**src/rtl/led_fade_pwm_if.sv**
```systemverilog
// Pattern handshake between the pattern generator (master) and the LED fade stage (slave).
// The pattern is offered on pat_valid/pat_data and is taken on a clock edge where pat_ready is high.
interface led_fade_pwm_if #(
    parameter int CHANNELS = 8
);
    logic                pat_valid;
    logic [CHANNELS-1:0] pat_data;
    logic                pat_ready;

    modport master (output pat_valid, output pat_data, input  pat_ready);
    modport slave  (input  pat_valid, input  pat_data, output pat_ready);
endinterface

```
**src/rtl/led_fade_pwm.sv**
```systemverilog
// LED fade stage: each LED ramps linearly toward full-on or off for its pattern bit,
// and is driven by a free-running PWM compare with a registered output.
module led_fade_pwm #(
    parameter int CHANNELS  = 8,
    parameter int PWM_BITS  = 8,
    parameter int STEP_DIV  = 16,
    parameter bit ACTIVE_HI = 1'b1
) (
    input  logic                clk,
    input  logic                resetn,
    led_fade_pwm_if.slave       pat,
    output logic                busy,
    output logic [CHANNELS-1:0] leds
);

    localparam int              PS_W    = (STEP_DIV > 1) ? $clog2(STEP_DIV) : 1;
    localparam logic [PS_W-1:0] PS_LAST = PS_W'(STEP_DIV - 1);
    localparam logic [PWM_BITS-1:0] LVL_MAX = '1;

    typedef enum logic {S_IDLE, S_FADING} state_t;

    state_t              r_state;
    state_t              w_state_next;
    logic                r_init;
    logic [CHANNELS-1:0] r_target;
    logic [PWM_BITS-1:0] r_level [CHANNELS];
    logic [PWM_BITS-1:0] w_level_step [CHANNELS];
    logic [PWM_BITS-1:0] r_pwm_cnt;
    logic [PS_W-1:0]     r_prescaler;
    logic [CHANNELS-1:0] r_leds;
    logic [CHANNELS-1:0] w_on;
    logic                w_accept;
    logic                w_tick;
    logic                w_new_at_goal;
    logic                w_step_done;
    logic                w_ready;

    assign w_accept = pat.pat_valid & w_ready;
    assign w_tick   = (r_state == S_FADING) && (r_prescaler == PS_LAST);

    // Goals are only ever 0 or MAX, so "below goal" reduces to "target set and not yet MAX".
    always_comb begin
        // NOTE: every output of a combinational block gets a default first, so no path leaves it unassigned and no latch is inferred.
        w_level_step  = r_level;
        w_new_at_goal = 1'b1;
        w_step_done   = 1'b1;
        w_on          = '0;
        for (int i = 0; i < CHANNELS; i++) begin
            if (r_target[i]) begin
                if (r_level[i] != LVL_MAX) w_level_step[i] = r_level[i] + 1'b1;
            end else begin
                if (r_level[i] != '0) w_level_step[i] = r_level[i] - 1'b1;
            end
            if (w_level_step[i] != (r_target[i] ? LVL_MAX : '0)) w_step_done = 1'b0;
            if (r_level[i] != (pat.pat_data[i] ? LVL_MAX : '0)) w_new_at_goal = 1'b0;
            w_on[i] = (r_level[i] == LVL_MAX) || (r_level[i] > r_pwm_cnt);
        end
    end

    always_ff @(posedge clk or negedge resetn) begin
        // NOTE: state elements use non-blocking assignments so every register samples pre-edge values.
        if (!resetn) r_state <= S_IDLE;
        else         r_state <= w_state_next;
    end

    always_comb begin
        w_state_next = r_state;
        case (r_state)
            S_IDLE:   if (w_accept && !w_new_at_goal) w_state_next = S_FADING;
            S_FADING: if (w_tick && w_step_done)      w_state_next = S_IDLE;
            default:  w_state_next = S_IDLE;
        endcase
    end

    always_comb begin
        w_ready = (r_state == S_IDLE) && r_init;
        busy    = (r_state == S_FADING);
    end

    assign pat.pat_ready = w_ready;
    assign leds          = r_leds;

    always_ff @(posedge clk or negedge resetn) begin
        if (!resetn) begin
            r_init      <= 1'b0;
            r_target    <= '0;
            r_pwm_cnt   <= '0;
            r_prescaler <= '0;
            r_leds      <= ACTIVE_HI ? '0 : '1;
            // NOTE: the level array is a handful of flops, not a RAM, so it is cleared by reset like any other state.
            for (int i = 0; i < CHANNELS; i++) r_level[i] <= '0;
        end else begin
            r_init    <= 1'b1;
            r_pwm_cnt <= r_pwm_cnt + 1'b1;
            r_leds    <= w_on ^ {CHANNELS{~ACTIVE_HI}};
            if (w_accept) begin
                r_target    <= pat.pat_data;
                r_prescaler <= '0;
            end else if (r_state == S_FADING) begin
                r_prescaler <= w_tick ? '0 : r_prescaler + 1'b1;
            end else begin
                r_prescaler <= '0;
            end
            if (w_tick) r_level <= w_level_step;
        end
    end

endmodule

```
**src/flat_wrapper.sv**
```systemverilog
// flat-port wrapper written by rule: the top's interface ports become plain ports
module led_fade_pwm_flat 
#(
    parameter int CHANNELS  = 8,
    parameter int PWM_BITS  = 8,
    parameter int STEP_DIV  = 16,
    parameter bit ACTIVE_HI = 1'b1
)
  (clk, resetn, busy, leds, pat_pat_valid, pat_pat_data, pat_pat_ready);
  led_fade_pwm_if #(.CHANNELS(CHANNELS)) pat_i ();
  input  logic clk;
  input  logic resetn;
  output logic busy;
  output logic [CHANNELS-1:0] leds;
  input wire logic [$bits(pat_i.pat_valid)-1:0] pat_pat_valid;
  input wire logic [$bits(pat_i.pat_data)-1:0] pat_pat_data;
  output wire logic [$bits(pat_i.pat_ready)-1:0] pat_pat_ready;
  assign pat_i.pat_valid = pat_pat_valid;
  assign pat_i.pat_data = pat_pat_data;
  assign pat_pat_ready = pat_i.pat_ready;
  led_fade_pwm #(.CHANNELS(CHANNELS), .PWM_BITS(PWM_BITS), .STEP_DIV(STEP_DIV), .ACTIVE_HI(ACTIVE_HI)) u_core (.clk(clk), .resetn(resetn), .pat(pat_i), .busy(busy), .leds(leds));
endmodule
```
**config.mk**
```make
export PLATFORM = ihp-sg13g2
export DESIGN_NAME = led_fade_pwm_flat
export DESIGN_NICKNAME = d
export VERILOG_FILES = /design/src/rtl/led_fade_pwm_if.sv /design/src/rtl/led_fade_pwm.sv /design/src/flat_wrapper.sv
export SDC_FILE = /design/constraint.sdc
export NUM_CORES = 1
export LEC_CHECK = 0
export BUFFER_PORTS_ARGS = -buffer_cell sg13g2_buf_1
export CAP_MARGIN = 20
export CORE_MARGIN = 24
export CORE_UTILIZATION = 50
export CTS_BUF_LIST = sg13g2_buf_2 sg13g2_buf_4 sg13g2_buf_8
export DETAILED_ROUTE_END_ITERATION = 6
export PLACE_DENSITY = 0.67
export SYNTH_ARGS = -nofsm -noshare
export SYNTH_HDL_FRONTEND = slang
export SYNTH_SLANG_ARGS = --single-unit
```
**constraint.sdc**
```tcl
create_clock -name clk -period 2.1 [get_ports clk]
set_clock_uncertainty 0.05 [all_clocks]
set_input_delay 0.525 -clock clk [delete_from_list [all_inputs] [get_ports clk]]
set_output_delay 0.525 -clock clk [all_outputs]
set_load 0.01 [all_outputs]
```
Word-level counts from Yosys, hierarchy flattened --
Cells that the tools add are included. Widths: inputs -> output; s select.
Word-level totals: flip-flop bits (word level) 94, word-level logic and storage cells 158, bits in read-only memories 0, bits in writable memories 0, bits in latches 0, bits of input ports 11, memories kept 0, output and inout port bits 10
Cells by class: multiply operators 0, eq/ne operators 33, order comparisons 8, bitwise logic cells 2, reductions and logical operators 21, divide/modulo/power cells 0, muxes and demuxes 62, $add $sub $neg 18, shifts and indexed selects 0
Operators by type and width (number):
- $mux 8 | 40
- $ne 8x8->1 | 16
- $add 8x1->8 const B | 9
- $eq 8x8->1 const B | 8
- $gt 8x8->1 | 8
- $ne 8x8->1 const B | 8
- $reduce_bool 8->1 | 8
- $sub 8x1->8 const B | 8
- $mux 1 | 18
- $mux 4 | 3
- $logic_or 1x1->1 | 8
- $add 4x1->4 const B | 1
- $eq 4x4->1 const B | 1
- $logic_and 1x1->1 | 4
- $pmux 1 s2 | 1
- $and 1x1->1 | 1
- $logic_not 1->1 | 1
- $not 1->1 | 1

Longest topological paths before layout --
Gate-level depths: netlist (run 1).
depth after elaboration 15, gate-level depth with buffers 11

Worst setup path after synthesis (run 1) --
OpenSTA, ideal clock, no wires.
path kind register to register, start point register u_core.r_level[8] in the netlist's numbering, end point register u_core.r_state, in the netlist u_core.busy, period minus slack after synthesis 1.536 ns, data required time 1.928 ns, arrival 1.364 ns, library setup time 0.122 ns, slack 0.564 ns, cell stages (with the launch flop) 10, path through dfrbpq_1 > buf_16 > nor4_2 > nand4_1 > mux4_1 > nor3_2 > nand4_1 > a22oi_1 > and3_1 > a21oi_2
Between the ends: word-level cells in the longest chain between the ends 9, elaborated cells on any way between the ends 19, those cells by class add/sub: 2; eq/ne: 3; mux: 10; reduce/logical: 4
Ends and longest elaborated chain:
- start: declaration | RTL line led_fade_pwm.sv:26 | logic [PWM_BITS-1:0] r_level [CHANNELS];
- start signal: assignment | RTL line led_fade_pwm.sv:104 | if (w_tick) r_level <= w_level_step;
- $sub 8x1->8, or another cell as far along | RTL line led_fade_pwm.sv:52 | if (r_level[i] != '0) w_level_step[i] = r_level[i] - 1'b1;
- $mux 8, on equally long branches | RTL line led_fade_pwm.sv:52, led_fade_pwm.sv:50
- $mux 8 | RTL line led_fade_pwm.sv:49 | if (r_target[i]) begin
- $ne 8x8->1 | RTL line led_fade_pwm.sv:54 | if (w_level_step[i] != (r_target[i] ? LVL_MAX : '0)) w_step_done = 1'b0;
- $mux 1 (2 in series) | RTL line led_fade_pwm.sv:54
- $logic_and 1x1->1 | RTL line led_fade_pwm.sv:70 | S_FADING: if (w_tick && w_step_done) w_state_next = S_IDLE;
- $mux 1 | RTL line led_fade_pwm.sv:70
- $pmux 1 s2 (*) | RTL line led_fade_pwm.sv:68 | case (r_state)
- named net u_core.w_state_next | RTL line led_fade_pwm.sv:23 | state_t w_state_next;
- end signal: assignment | RTL line led_fade_pwm.sv:63 | else r_state <= w_state_next;
- end: declaration | RTL line led_fade_pwm.sv:22 | state_t r_state;
Mark *: on every way through the listed nets, which the timed path passes. The rest lies on a longest branch. A chain may end at the register's enable or synchronous reset.

Worst setup path in the final report (run 1) --
start point register u_core.r_target[6], end point register u_core.r_state, in the netlist u_core.busy
Between the ends: word-level cells in the longest chain between the ends 7, elaborated cells on any way between the ends 8, those cells by class eq/ne: 1; mux: 6; reduce/logical: 1
Ends and longest elaborated chain:
- start: declaration | RTL line led_fade_pwm.sv:25 | logic [CHANNELS-1:0] r_target;
- start signal: assignment | RTL line led_fade_pwm.sv:97 | r_target <= pat.pat_data;
- $mux 8, on equally long branches | RTL line led_fade_pwm.sv:49, led_fade_pwm.sv:54
- $ne 8x8->1 (*) | RTL line led_fade_pwm.sv:54
- $mux 1 (*) (2 in series) | RTL line led_fade_pwm.sv:54
- $logic_and 1x1->1 (*) | RTL line led_fade_pwm.sv:70
- $mux 1 (*) | RTL line led_fade_pwm.sv:70
- $pmux 1 s2 (*) | RTL line led_fade_pwm.sv:68
- named net u_core.w_state_next | RTL line led_fade_pwm.sv:23
Marked as above.

==> out/results.txt, run 1 <==
Worst hold path type -> reg2reg
Final worst path period need -> 1.761 ns
Final wirelength -> 31,350 um
CTS Root Cell -> buf_8
DP Wirelength -> 24,340 um
Synth cell types -> 37
Slew @ Worst Pin -> 0.3959 ns
Flop2flop setup slack -> 0.34 ns
Reg area -> 4605 um^2
Setup CP Type -> reg2reg
Residual DRC -> 0
TritonCTS buffer count -> 17
Worst path slowest cell -> dfrbpq_1
Max Fclk -> 0.5680 GHz
Top post-synthesis cells by area -> dfrbpq_1 (31%), o21ai_1 (10%), a21oi_1 (5.7%)
Largest net degree at the start of global routing -> 17
Die W -> 220.7 um
Startpoint types -> register
Clock buffer depth -> 2
Required time of the worst setup path -> 2.17 ns
Max cap viols -> 0
Worst-skew pair later-pin latency -> 0.24 ns
Resized cells post-CTS -> 0
Post-CTS Hold Fix Bufs -> 0
Routability cong. -> 0.4804
Initial Util -> 50.90%
Area leader, netlist -> dfrbpq_1
R2r startpoint -> u_core.r_target[6]$_DFFE_PN0P_
Critical R2R Capture -> u_core.busy$_DFF_PN0_
1st-pass router iterations -> 4
CP max FO -> 8
TritonCTS clock tree -> built
Max-fanout violation count -> 1
Die area -> 48,730 um^2
Top cell type's share of synthesized area -> 30.87%
Number of synthesized register bits -> 94
Sinks on Clock Net -> 94
Final Util -> 52.52%
# fillers -> 1,786
DR iter-0 viols -> 518
First-pass GRT wire length -> 50,010 um
Final ANT Viol Nets -> 0
Postcts setup bufs -> 0
Syn Area/Cell -> 12.88 um^2
Reg clk slew, reported paths -> 0.03 ns
All-Layer GR Usage -> 8.603%
Top FF cell, synth -> dfrbpq_1
Initial antenna violation count -> 0
Die height -> 220.7 um
Status -> finished, violations left
Hold endpoint -> u_core.r_prescaler[0]$_DFF_PN0_
Area Overhead vs Synth -> 3.174%
R2R depth -> 10
Final Cell Area -> 15,390 um^2
Syn nets -> 1,169
Antenna cells -> 0
Tap cells -> 0
PwrDens -> 469.8 nW/um^2
Failing checks -> max-fanout violations
Placed Area -> 14,980 um^2
Metal2 global-route usage -> 20.56%
Metal4 Usage GRT -> 0.3550%
Tcrit/Tclk final -> 83.84%
Hold path start -> u_core.r_prescaler[0]$_DFF_PN0_
Port Buffer Count -> 20
DR vias/cell -> 6.868
Worst path cell trace -> buf_1 -> buf_1 -> nand3_1 -> o21ai_1 -> o21ai_1 -> a221oi_1 -> nand4_1 -> a22oi_1 -> and3_1 -> a21oi_2
Post-Syn Area -> 14,920 um^2
Vias -> 8,249
Gate Count Post-Synth -> 1,158
Core footprint -> 29,310 um^2
Metal3 GRT Util -> 14.19%
WP buf/inv -> 2
Max Slew Vio Count -> 0
Worst Hold Path Cells -> 1
Ports -> 21
Most common cell after layout, fill and taps aside -> o21ai_1
Wirelength per Cell -> 26.10 um
LEAKAGE -> 915.1 nW
Total power -> 7.231 mW
Commonest non-fill, non-tap cells in the layout -> o21ai_1 (165), buf_1 (157), dfrbpq_1 (94)
Hold Fails Final Rpt -> 0
Most crowded layer after global routing -> Metal2
Placed insts -> 1,182
Total gr overflow -> 0
Non-filler instance count after layout -> 1,201
Maximum vdd ir drop -> 0.01486 V
Slowest stage delay, CP -> 0.23 ns
Pre-CTS setup slack -> 0.3655 ns
Hold slack -> 0.2392 ns
Final setup fails -> 0
Fraction of layout cells with a size suffix above 1 -> 4.580%
Crit path max-delay family -> compound AO/OA/AOI/OAI gates
Multi-input gate area -> 8711 um^2
Rows -> 45
Final setup margin -> 0.3395 ns
Synth warn -> 1
H-Tree Depth -> 4
TNS Setup -> 0 ns
RSZ-0062 raised after global routing -> no
Worst EP arrival -> 1.83 ns
Vias in the first global route -> 8,088
Sequential area share after synthesis -> 30.87%
Relative slew slack -> 84.21%
Worst Setup End Kind -> register
Layout Nets -> 1,212
==> how the worst max path moves through the flow <==
stage / startpoint / to / slack, ns / cells past startpoint
floorplan: u_core.r_level[8]$_DFFE_PN0P_ / u_core.busy$_DFF_PN0_ / 0.56 / 9
finish: u_core.r_target[6]$_DFFE_PN0P_ / u_core.busy$_DFF_PN0_ / 0.34 / 10
global route: u_core.r_level[24]$_DFFE_PN0P_ / u_core.busy$_DFF_PN0_ / 0.22 / 9
global placement: u_core.r_target[0]$_DFFE_PN0P_ / u_core.busy$_DFF_PN0_ / 0.39 / 10
detailed placement: u_core.r_level[58]$_DFFE_PN0P_ / u_core.busy$_DFF_PN0_ / 0.37 / 10
CTS: u_core.r_level[58]$_DFFE_PN0P_ / u_core.busy$_DFF_PN0_ / 0.36 / 10
==> layer usage <==
layer	routed length (um)	vias up
Metal3	14360	153
Metal5	1	-
Metal1	-	4270
Metal4	1121	2
Metal2	15860	3824
==> area by class of cell <==
type	instances	area share, %
clock buffer	17	2.605
clock inverter	2	0.07072
inverter	63	2.228
multi-input combinational	852	56.59
sequential	94	29.92
tie	1	0.04715
timing repair buffer	172	8.545
==> logic make-up (layout without fill, tap and decap cells) <==
family	after synthesis	count (layout)	share of synthesized area, %
compound gates	360	360	24.47
flops	94	94	30.87
mux	27	27	3.551
simple gates	449	449	28.80
other cells	1	1	0.04865
buf+inv	211	254	10.70
xor+xnor	16	16	1.557
==> registers in the layout, indices dropped and copies added, names as in the netlist <==
name                count
u_core.r_prescaler      4
u_core.r_target         8
u_core.busy             1
u_core.r_level         64
u_core.leds             8
u_core.r_pwm_cnt        8
u_core.r_init           1
==> synthesized netlist by cell type, drive strengths merged, types with 6 or more instances <==
master and n:
xnor2 10, and3 12, a21o 27, or3 9, dfrbpq 94, o21ai 165, a21oi 95, mux2 25
nor3 44, and2 26, nand4 28, nand2b 28, nor2b 34, buf 148, a221oi 40, or2 11
inv 63, nand3 38, nor4 24, nor2 78, a22oi 33, and4 17, or4 13, xor2 6
nand2 79, nand3b 8
==> worst reg2reg max path, stage delays in order, from the launching register on <==
cell      delay, ns
dfrbpq_1       0.23
buf_1          0.17
buf_1          0.20
nand3_1        0.12
o21ai_1        0.11
o21ai_1        0.08
a221oi_1       0.20
nand4_1        0.18
a22oi_1        0.11
and3_1         0.14
a21oi_2        0.06
==> report_power, final <==
group | internal [mW] | switching, mW
logic | 1.20 | 1.81
registers | 2.87 | 0.283
clock network | 0.593 | 0.479
total | 4.66 | 2.57
(Power assumes the default switching activity.)
==> inputs of run 2 (changes only) <==
- ABC_AREA: default -> 1
- PLACE_DENSITY: 0.67 -> 0.7
- clock period: 2.1 -> 1.5 ns (I/O delays scaled with it)
==> out/results.txt, run 2 <==
Status -> finished, violations left (unchanged)
Failing checks -> max-fanout violations, negative setup slack (was max-fanout violations)
Clock buffer depth -> 2 (unchanged)
Sw power -> 0.7089 mW (was 2.570 mW)
Reg clk slew, reported paths -> 0.03 ns (about the same)
Top reg by flops -> u_core.r_level (unchanged)
1st-pass router iterations -> 5 (was 4)
Hold Fails Final Rpt -> 0 (unchanged)
Crit path max-delay family -> simple AND/OR/NAND/NOR gates (was compound AO/OA/AOI/OAI gates)
Worst EP arrival -> 1.69 ns (was 1.83 ns)
Critical R2R Capture -> u_core.busy$_DFF_PN0_ (unchanged)
Flop pwr share -> 67.9% (was 43.6%)
Cell internal pwr -> 4.172 mW (was 4.661 mW)
R2r startpoint -> u_core.r_level[56]$_DFFE_PN0P_ (was u_core.r_target[6]$_DFFE_PN0P_)
Setup CP Type -> reg2reg (unchanged)
Worst path slowest cell -> dfrbpq_1 (unchanged)
Slowest stage delay, CP -> 0.21 ns (was 0.23 ns)
PwrDens -> 285.5 nW/um^2 (was 469.8 nW/um^2)
Total gr overflow -> 0 (unchanged)
Final worst path period need -> 1.623 ns (was 1.761 ns)
CP max FO -> 4 (was 8)
Placed insts -> 1,526 (was 1,182)
Wirelength per Cell -> 21.31 um (was 26.10 um)
Max Fclk -> 0.6163 GHz (was 0.5680 GHz)
Worst Setup End Kind -> register (unchanged)
Fraction of layout cells with a size suffix above 1 -> 9.930% (was 4.580%)
Final ANT Viol Nets -> 0 (unchanged)
R2R depth -> 17 (was 10)
Max Slew Vio Count -> 0 (unchanged)
TNS Setup -> -0.1226 ns (was 0 ns)
DP Wirelength -> 26,600 um (was 24,340 um)
Worst path cell trace -> nand3_1 -> nor2_2 -> nand2_1 -> nor2_2 -> inv_1 -> a21oi_1 -> nand2_1 -> nand2_1 -> nand2_1 -> nor2_1 -> nand2_1 -> nand2_1 -> nand2_1 -> nor2_2 -> nand3_1 -> nand2_1 -> nand2_2 (was buf_1 -> buf_1 -> nand3_1 -> o21ai_1 -> o21ai_1 -> a221oi_1 -> nand4_1 -> a22oi_1 -> and3_1 -> a21oi_2)
Top cell type's share of synthesized area -> 32.77% (was 30.87%)
Largest net degree at the start of global routing -> 17 (unchanged)
Syn Area/Cell -> 11.66 um^2 (was 12.88 um^2)
LEAKAGE -> 696.6 nW (was 915.1 nW)
Top post-synthesis cells by area -> dfrbpq_1 (33%), nand2_1 (18%), o21ai_1 (9.1%) (was dfrbpq_1 (31%), o21ai_1 (10%), a21oi_1 (5.7%))
Final setup margin -> -0.1226 ns (was 0.3395 ns)
Top FF cell, synth -> dfrbpq_1 (unchanged)
Pre-CTS setup slack -> -0.1583 ns (was 0.3655 ns)
Switching portion of total power -> 14.52% (was 35.54%)
Critical path depth -> 17 (was 10)
Port Buffer Count -> 20 (unchanged)
Residual DRC -> 0 (unchanged)
Worst hold path type -> reg2reg (unchanged)
Comb pwr share -> 1.6% (was 41.5%)
H-Tree Depth -> 4 (unchanged)
Top sig layer -> Metal5 (unchanged)
Area leader, netlist -> dfrbpq_1 (unchanged)
Max reg flops -> 64 (unchanged)
Sinks on Clock Net -> 94 (unchanged)
Count leader, synth -> nand2_1 (was o21ai_1)
CTS Root Cell -> buf_8 (unchanged)
Core footprint -> 27,230 um^2 (was 29,310 um^2)
Clock power frac -> 30.5% (was 14.8%)
Max-fanout violation count -> 1 (unchanged)
Metal3 WL -> 14,500 um (was 14,360 um)
Maximum vdd ir drop -> 0.01406 V (was 0.01486 V)
Rows -> 43 (was 45)
Final Cell Area -> 17,100 um^2 (was 15,390 um^2)
# fillers -> 1,583 (was 1,786)
Startpoint types -> register (unchanged)
Synth cell count leaders -> nand2_1 (349), o21ai_1 (141), inv_1 (106) (was o21ai_1 (165), buf_1 (106), dfrbpq_1 (94))
Max cap viols -> 0 (unchanged)
Metal2 wire length -> 16,760 um (was 15,860 um)
Slew @ Worst Pin -> 0.3488 ns (was 0.3959 ns)
Initial Util -> 51.61% (was 50.90%)
Placed Area -> 16,440 um^2 (was 14,980 um^2)
Initial antenna violation count -> 0 (unchanged)
Cell repeated most along the worst path -> nand2_1
Die area -> 46,500 um^2 (was 48,730 um^2)
Metal4 WL -> 1928 um (was 1121 um)
Most common cell after layout, fill and taps aside -> buf_1 (was o21ai_1)
RSZ-0062 raised after global routing -> yes (was no)
Flop2flop setup slack -> -0.12 ns (was 0.34 ns)
Final setup fails -> 1 (was 0)
Commonest non-fill, non-tap cells in the layout -> buf_1 (347), nand2_1 (340), o21ai_1 (141) (was o21ai_1 (165), buf_1 (157), dfrbpq_1 (94))
Area Overhead vs Synth -> 21.68% (was 3.174%)
Worst Hold Path Cells -> 2 (was 1)
Syn nets -> 1,216 (was 1,169)
Tap cells -> 0 (unchanged)
DR vias/cell -> 5.743 (was 6.868)
Sequential area share after synthesis -> 32.77% (was 30.87%)
Final wirelength -> 33,260 um (was 31,350 um)
Vias in the first global route -> 8,770 (was 8,088)
TritonCTS buffer count -> 17 (unchanged)
Required time of the worst setup path -> 1.57 ns (was 2.17 ns)
Ports -> 21 (unchanged)
Synth cell types -> 33 (was 37)
Synth warn -> 1 (unchanged)
Die height -> 215.6 um (was 220.7 um)
TritonCTS clock tree -> built (unchanged)
Routability cong. -> 0.5251 (was 0.4804)
Hold endpoint -> u_core.r_prescaler[1]$_DFF_PN0_ (was u_core.r_prescaler[0]$_DFF_PN0_)
Antenna cells -> 0 (unchanged)
Layout Nets -> 1,572 (was 1,212)
WP buf/inv -> 1 (was 2)
First-pass GRT wire length -> 53,020 um (was 50,010 um)
Relative slew slack -> 86.09% (was 84.21%)
Gate Count Post-Synth -> 1,205 (was 1,158)
Post-Syn Area -> 14,050 um^2 (was 14,920 um^2)
All-Layer GR Usage -> 9.724% (was 8.603%)
Non-filler instance count after layout -> 1,561 (was 1,201)
Vias -> 8,965 (was 8,249)
Number of synthesized register bits -> 94 (unchanged)
DR iter-0 viols -> 479 (was 518)
Die W -> 215.6 um (was 220.7 um)
Worst-skew pair later-pin latency -> 0.24 ns (about the same)
Total power -> 4.881 mW (was 7.231 mW)
Tcrit/Tclk final -> 108.2% (was 83.84%)
Hold path start -> u_core.r_prescaler[1]$_DFF_PN0_ (was u_core.r_prescaler[0]$_DFF_PN0_)
run 2: changes by cell type in the layout (fill, tap and decap cells not counted), sizes merged, moves of 26 or more:
| cell | change |
|---|---|
| xnor2 | +33 |
| nor2 | +40 |
| buf | +236 |
| inv | +47 |
| nand3 | +39 |
| a21oi | -31 |
| a21o | -26 |
| nand2 | +285 |
| a221oi | -35 |
run 2: worst max path at each step:
stage	start	endpoint	slack [ns]
after global routing	u_core.r_level[1]$_DFFE_PN0P_	u_core.busy$_DFF_PN0_	-0.26
after CTS	u_core.r_level[16]$_DFFE_PN0P_	u_core.busy$_DFF_PN0_	-0.1
final	u_core.r_level[56]$_DFFE_PN0P_	u_core.busy$_DFF_PN0_	-0.12
after floorplan	u_core.r_level[32]$_DFFE_PN0P_	u_core.busy$_DFF_PN0_	-0.09
after global placement	u_core.r_level[1]$_DFFE_PN0P_	u_core.busy$_DFF_PN0_	-0.15
after detailed placement	u_core.r_level[1]$_DFFE_PN0P_	u_core.busy$_DFF_PN0_	-0.16
run 2: repair_timing:
item                                    in CTS  in global routing
hold buffers                                 0                  0
gates resized for setup                     21                 19
endpoints found under the setup margin      17                 25
pin swaps                                   10                  8
setup buffers                               11                  5
run 2: kinds of logic after synthesis:
family | share of synthesized area [%]
simple gates | 36.47
compound gates | 16.82
buf+inv | 9.091
flops | 32.77
xor+xnor | 4.545
mux | 0.2583
other cells | 0.05165
run 2: stage by stage:
step | hold WS, ns | utilization, %
floorplan | 0.1963 | -
finish | 0.2596 | 62.80
CTS | 0.2646 | 62.44
global placement | 0.2507 | 60.39
detailed placement | 0.2540 | 60.39
global route | 0.2732 | 62.80
run 2: final cells by class:
class	instances	area, um^2	area share (%)
tie cells	1	7.258	0.04244
clock buffers	17	401.0	2.345
multi-input cells	929	8234	48.15
flip-flops and latches	94	4614	26.98
inverters	110	606.0	3.544
repair buffers	408	3226	18.87
clock inverters	2	10.89	0.06367
run 2: power by group through the flow:
stage | registers [mW] | logic, mW | clock network [mW]
2_1_floorplan | 3.35 | 0.00656 | 0
3_3_place_gp | 3.35 | 0.0785 | 0
3_5_place_dp | 3.35 | 0.0791 | 0
4_1_cts | 3.31 | 0.0795 | 1.51
5_1_grt | 3.31 | 0.0859 | 1.60
6_report | 3.31 | 0.0776 | 1.49
run 2: worst register-to-register path, delay by kind of cell (launching register included):
family	cells	stage delay [ns]
AO/OA/AOI/OAI	1	0.07
AND/OR/NAND/NOR	15	1.11
buffers and inverters	1	0.06
flip-flops	1	0.21
run 2: metal layers:
metal	vias to the layer above	track usage [%]
Metal1	4702	-
Metal2	3976	23.60
Metal3	279	15.63
Metal4	8	0.5763
Metal5	-	0
==> inputs of run 3 (changes only) <==
- CORE_ASPECT_RATIO: default -> 1.75
==> out/results.txt, run 3 (synthesis gave the netlist of run 2 again) <==
Post-CTS Hold Fix Bufs -> 0 (unchanged)
Vias -> 9,325 (was 8,965)
Final setup fails -> 1 (unchanged)
Worst Hold Path Cells -> 1 (was 2)
Relative slew slack -> 86.54% (was 86.09%)
Area Overhead vs Synth -> 23.65% (was 21.68%)
Worst path slowest cell -> dfrbpq_1 (unchanged)
Routability cong. -> 0.4987 (was 0.5251)
Failing checks -> max-fanout violations, negative setup slack (unchanged)
TritonCTS clock tree -> built (unchanged)
Worst EP arrival -> 1.76 ns (was 1.69 ns)
Slew @ Worst Pin -> 0.3375 ns (was 0.3488 ns)
First-pass GRT wire length -> 54,170 um (was 53,020 um)
DR iter-0 viols -> 714 (was 479)
Status -> finished, violations left (unchanged)
# fillers -> 1,623 (was 1,583)
PwrDens -> 282.5 nW/um^2 (was 285.5 nW/um^2)
Rows -> 58 (was 43)
Worst path cell trace -> nor2_2 -> nand3_1 -> nor3_2 -> buf_1 -> buf_1 -> nand2_1 -> nand3_1 -> nand2_1 -> nor2_1 -> nand2_1 -> nor2b_1 -> nand2_2 -> nor2_2 -> nand2_2 -> nor2_2 -> nand3_1 -> nand2_1 -> nand2_2 (was nand3_1 -> nor2_2 -> nand2_1 -> nor2_2 -> inv_1 -> a21oi_1 -> nand2_1 -> nand2_1 -> nand2_1 -> nor2_1 -> nand2_1 -> nand2_1 -> nand2_1 -> nor2_2 -> nand3_1 -> nand2_1 -> nand2_2)
Max-fanout violation count -> 1 (unchanged)
CP max FO -> 4 (unchanged)
Maximum vdd ir drop -> 0.007420 V (was 0.01406 V)
Die height -> 269.8 um (was 215.6 um)
Non-filler instance count after layout -> 1,579 (was 1,561)
Fraction of layout cells with a size suffix above 1 -> 10.45% (was 9.930%)
Worst-skew pair later-pin latency -> 0.23 ns (was 0.24 ns)
H-Tree Depth -> 4 (unchanged)
Metal3 WL -> 12,420 um (was 14,500 um)
R2r startpoint -> u_core.r_level[8]$_DFFE_PN0P_ (was u_core.r_level[56]$_DFFE_PN0P_)
Setup CP Type -> reg2reg (unchanged)
Clock buffer depth -> 2 (unchanged)
Tap cells -> 0 (unchanged)
Metal2 wire length -> 18,570 um (was 16,760 um)
Max Fclk -> 0.5910 GHz (was 0.6163 GHz)
Hold Fails Final Rpt -> 0 (unchanged)
Initial antenna violation count -> 0 (unchanged)
Largest net degree at the start of global routing -> 17 (unchanged)
Top reg by flops -> u_core.r_level (unchanged)
DP Wirelength -> 27,540 um (was 26,600 um)
Max Slew Vio Count -> 0 (unchanged)
All-Layer GR Usage -> 9.833% (was 9.724%)
Max cap viols -> 0 (unchanged)
Max reg flops -> 64 (unchanged)
R2R depth -> 18 (was 17)
Antenna cells -> 0 (unchanged)
DR vias/cell -> 5.906 (was 5.743)
WP buf/inv -> 2 (was 1)
Vias in the first global route -> 8,468 (was 8,770)
Metal4 WL -> 3171 um (was 1928 um)
Die area -> 47,140 um^2 (was 46,500 um^2)
Worst Setup End Kind -> register (unchanged)
Hold endpoint -> u_core.r_prescaler[0]$_DFF_PN0_ (was u_core.r_prescaler[1]$_DFF_PN0_)
Most common cell after layout, fill and taps aside -> buf_1 (unchanged)
Slowest stage delay, CP -> 0.20 ns (was 0.21 ns)
Startpoint types -> register (unchanged)
Final ANT Viol Nets -> 0 (unchanged)
CTS Root Cell -> buf_8 (unchanged)
Flop2flop setup slack -> -0.19 ns (was -0.12 ns)
Reg clk slew, reported paths -> 0.03 ns (about the same)
Wirelength per Cell -> 21.64 um (was 21.31 um)
Final setup margin -> -0.1920 ns (was -0.1226 ns)
Commonest non-fill, non-tap cells in the layout -> buf_1 (370), nand2_1 (335), o21ai_1 (141) (was buf_1 (347), nand2_1 (340), o21ai_1 (141))
Core footprint -> 27,780 um^2 (was 27,230 um^2)
Total power -> 4.908 mW (was 4.881 mW)
Worst hold path type -> reg2reg (unchanged)
Cell repeated most along the worst path -> nand2_1 (unchanged)
Ports -> 21 (unchanged)
Final Cell Area -> 17,380 um^2 (was 17,100 um^2)
Residual DRC -> 0 (unchanged)
Total gr overflow -> 0 (unchanged)
Pre-CTS setup slack -> -0.2156 ns (was -0.1583 ns)
Layout Nets -> 1,590 (was 1,572)
TritonCTS buffer count -> 17 (unchanged)
Sinks on Clock Net -> 94 (unchanged)
Final worst path period need -> 1.692 ns (was 1.623 ns)
Hold slack -> 0.2222 ns (was 0.2596 ns)
Port Buffer Count -> 20 (unchanged)
1st-pass router iterations -> 4 (was 5)
Critical R2R Capture -> u_core.busy$_DFF_PN0_ (unchanged)
LEAKAGE -> 718.9 nW (was 696.6 nW)
Initial Util -> 50.58% (was 51.61%)
Die W -> 174.7 um (was 215.6 um)
RSZ-0062 raised after global routing -> yes (unchanged)
Final wirelength -> 34,170 um (was 33,260 um)
Required time of the worst setup path -> 1.57 ns (about the same)
Crit path max-delay family -> simple AND/OR/NAND/NOR gates (unchanged)
Placed insts -> 1,536 (was 1,526)
Placed Area -> 16,610 um^2 (was 16,440 um^2)
Tcrit/Tclk final -> 112.8% (was 108.2%)
Hold path start -> u_core.r_prescaler[0]$_DFF_PN0_ (was u_core.r_prescaler[1]$_DFF_PN0_)
run 3: metrics by stage:
stage	TNS, ns	utilization, %
final	-0.1920	62.55
after floorplan	-0.08619	-
after detailed placement	-0.3892	59.78
after global placement	-0.1827	59.78
after CTS	-0.1134	62.19
after global routing	-0.3514	62.55
run 3: worst register-to-register path, delay by kind of cell, from the launching register on:
kind	cells	stage delay, ns
AND/OR/NAND/NOR	16	1.14
buffers and inverters	2	0.19
flip-flops	1	0.20
run 3: power by group:
group / total, mW / internal, mW / switching, mW
Sequential: 3.32 / 3.31 / 0.000216
Clock: 1.51 / 0.830 / 0.675
Combinational: 0.0869 / 0.0355 / 0.0513
Total: 4.91 / 4.18 / 0.727
run 3: area by class of cell:
class / count / area, um^2 / area share, %
Clock buffer: 17 / 401.0 / 2.308
Clock inverter: 2 / 10.89 / 0.06265
Inverter: 110 / 607.8 / 3.498
Multi-Input combinational cell: 929 / 8279 / 47.65
Sequential cell: 94 / 4621 / 26.59
Tie cell: 1 / 7.258 / 0.04177
Timing Repair Buffer: 426 / 3449 / 19.85
run 3: how the worst max path moves through the flow:
stage                                               from                     to  slack, ns  depth (start not counted)
final                      u_core.r_level[8]$_DFFE_PN0P_  u_core.busy$_DFF_PN0_      -0.19                         18
after global routing       u_core.r_level[8]$_DFFE_PN0P_  u_core.busy$_DFF_PN0_      -0.30                         18
after CTS                 u_core.r_level[35]$_DFFE_PN0P_  u_core.busy$_DFF_PN0_      -0.11                         17
after detailed placement   u_core.r_level[1]$_DFFE_PN0P_  u_core.busy$_DFF_PN0_      -0.22                         16
after global placement     u_core.r_level[1]$_DFFE_PN0P_  u_core.busy$_DFF_PN0_      -0.18                         16
after floorplan           u_core.r_level[32]$_DFFE_PN0P_  u_core.busy$_DFF_PN0_      -0.09                         15
run 3: layer usage:
layer | vias up | share of wire [%] | track usage, %
Metal1 | 4748 | - | -
Metal2 | 4135 | 54 | 27.64
Metal3 | 440 | 36 | 12.65
Metal4 | 2 | 9.3 | 0.8766
Metal5 | - | 0.018 | 0
run 3: what timing repair did:
action                                  in CTS  in global routing
gates cloned                                 0                  0
setup buffers                               21                  4
pin swaps                                   18                 14
gates resized for setup                     34                 23
endpoints found under the setup margin      20                 42
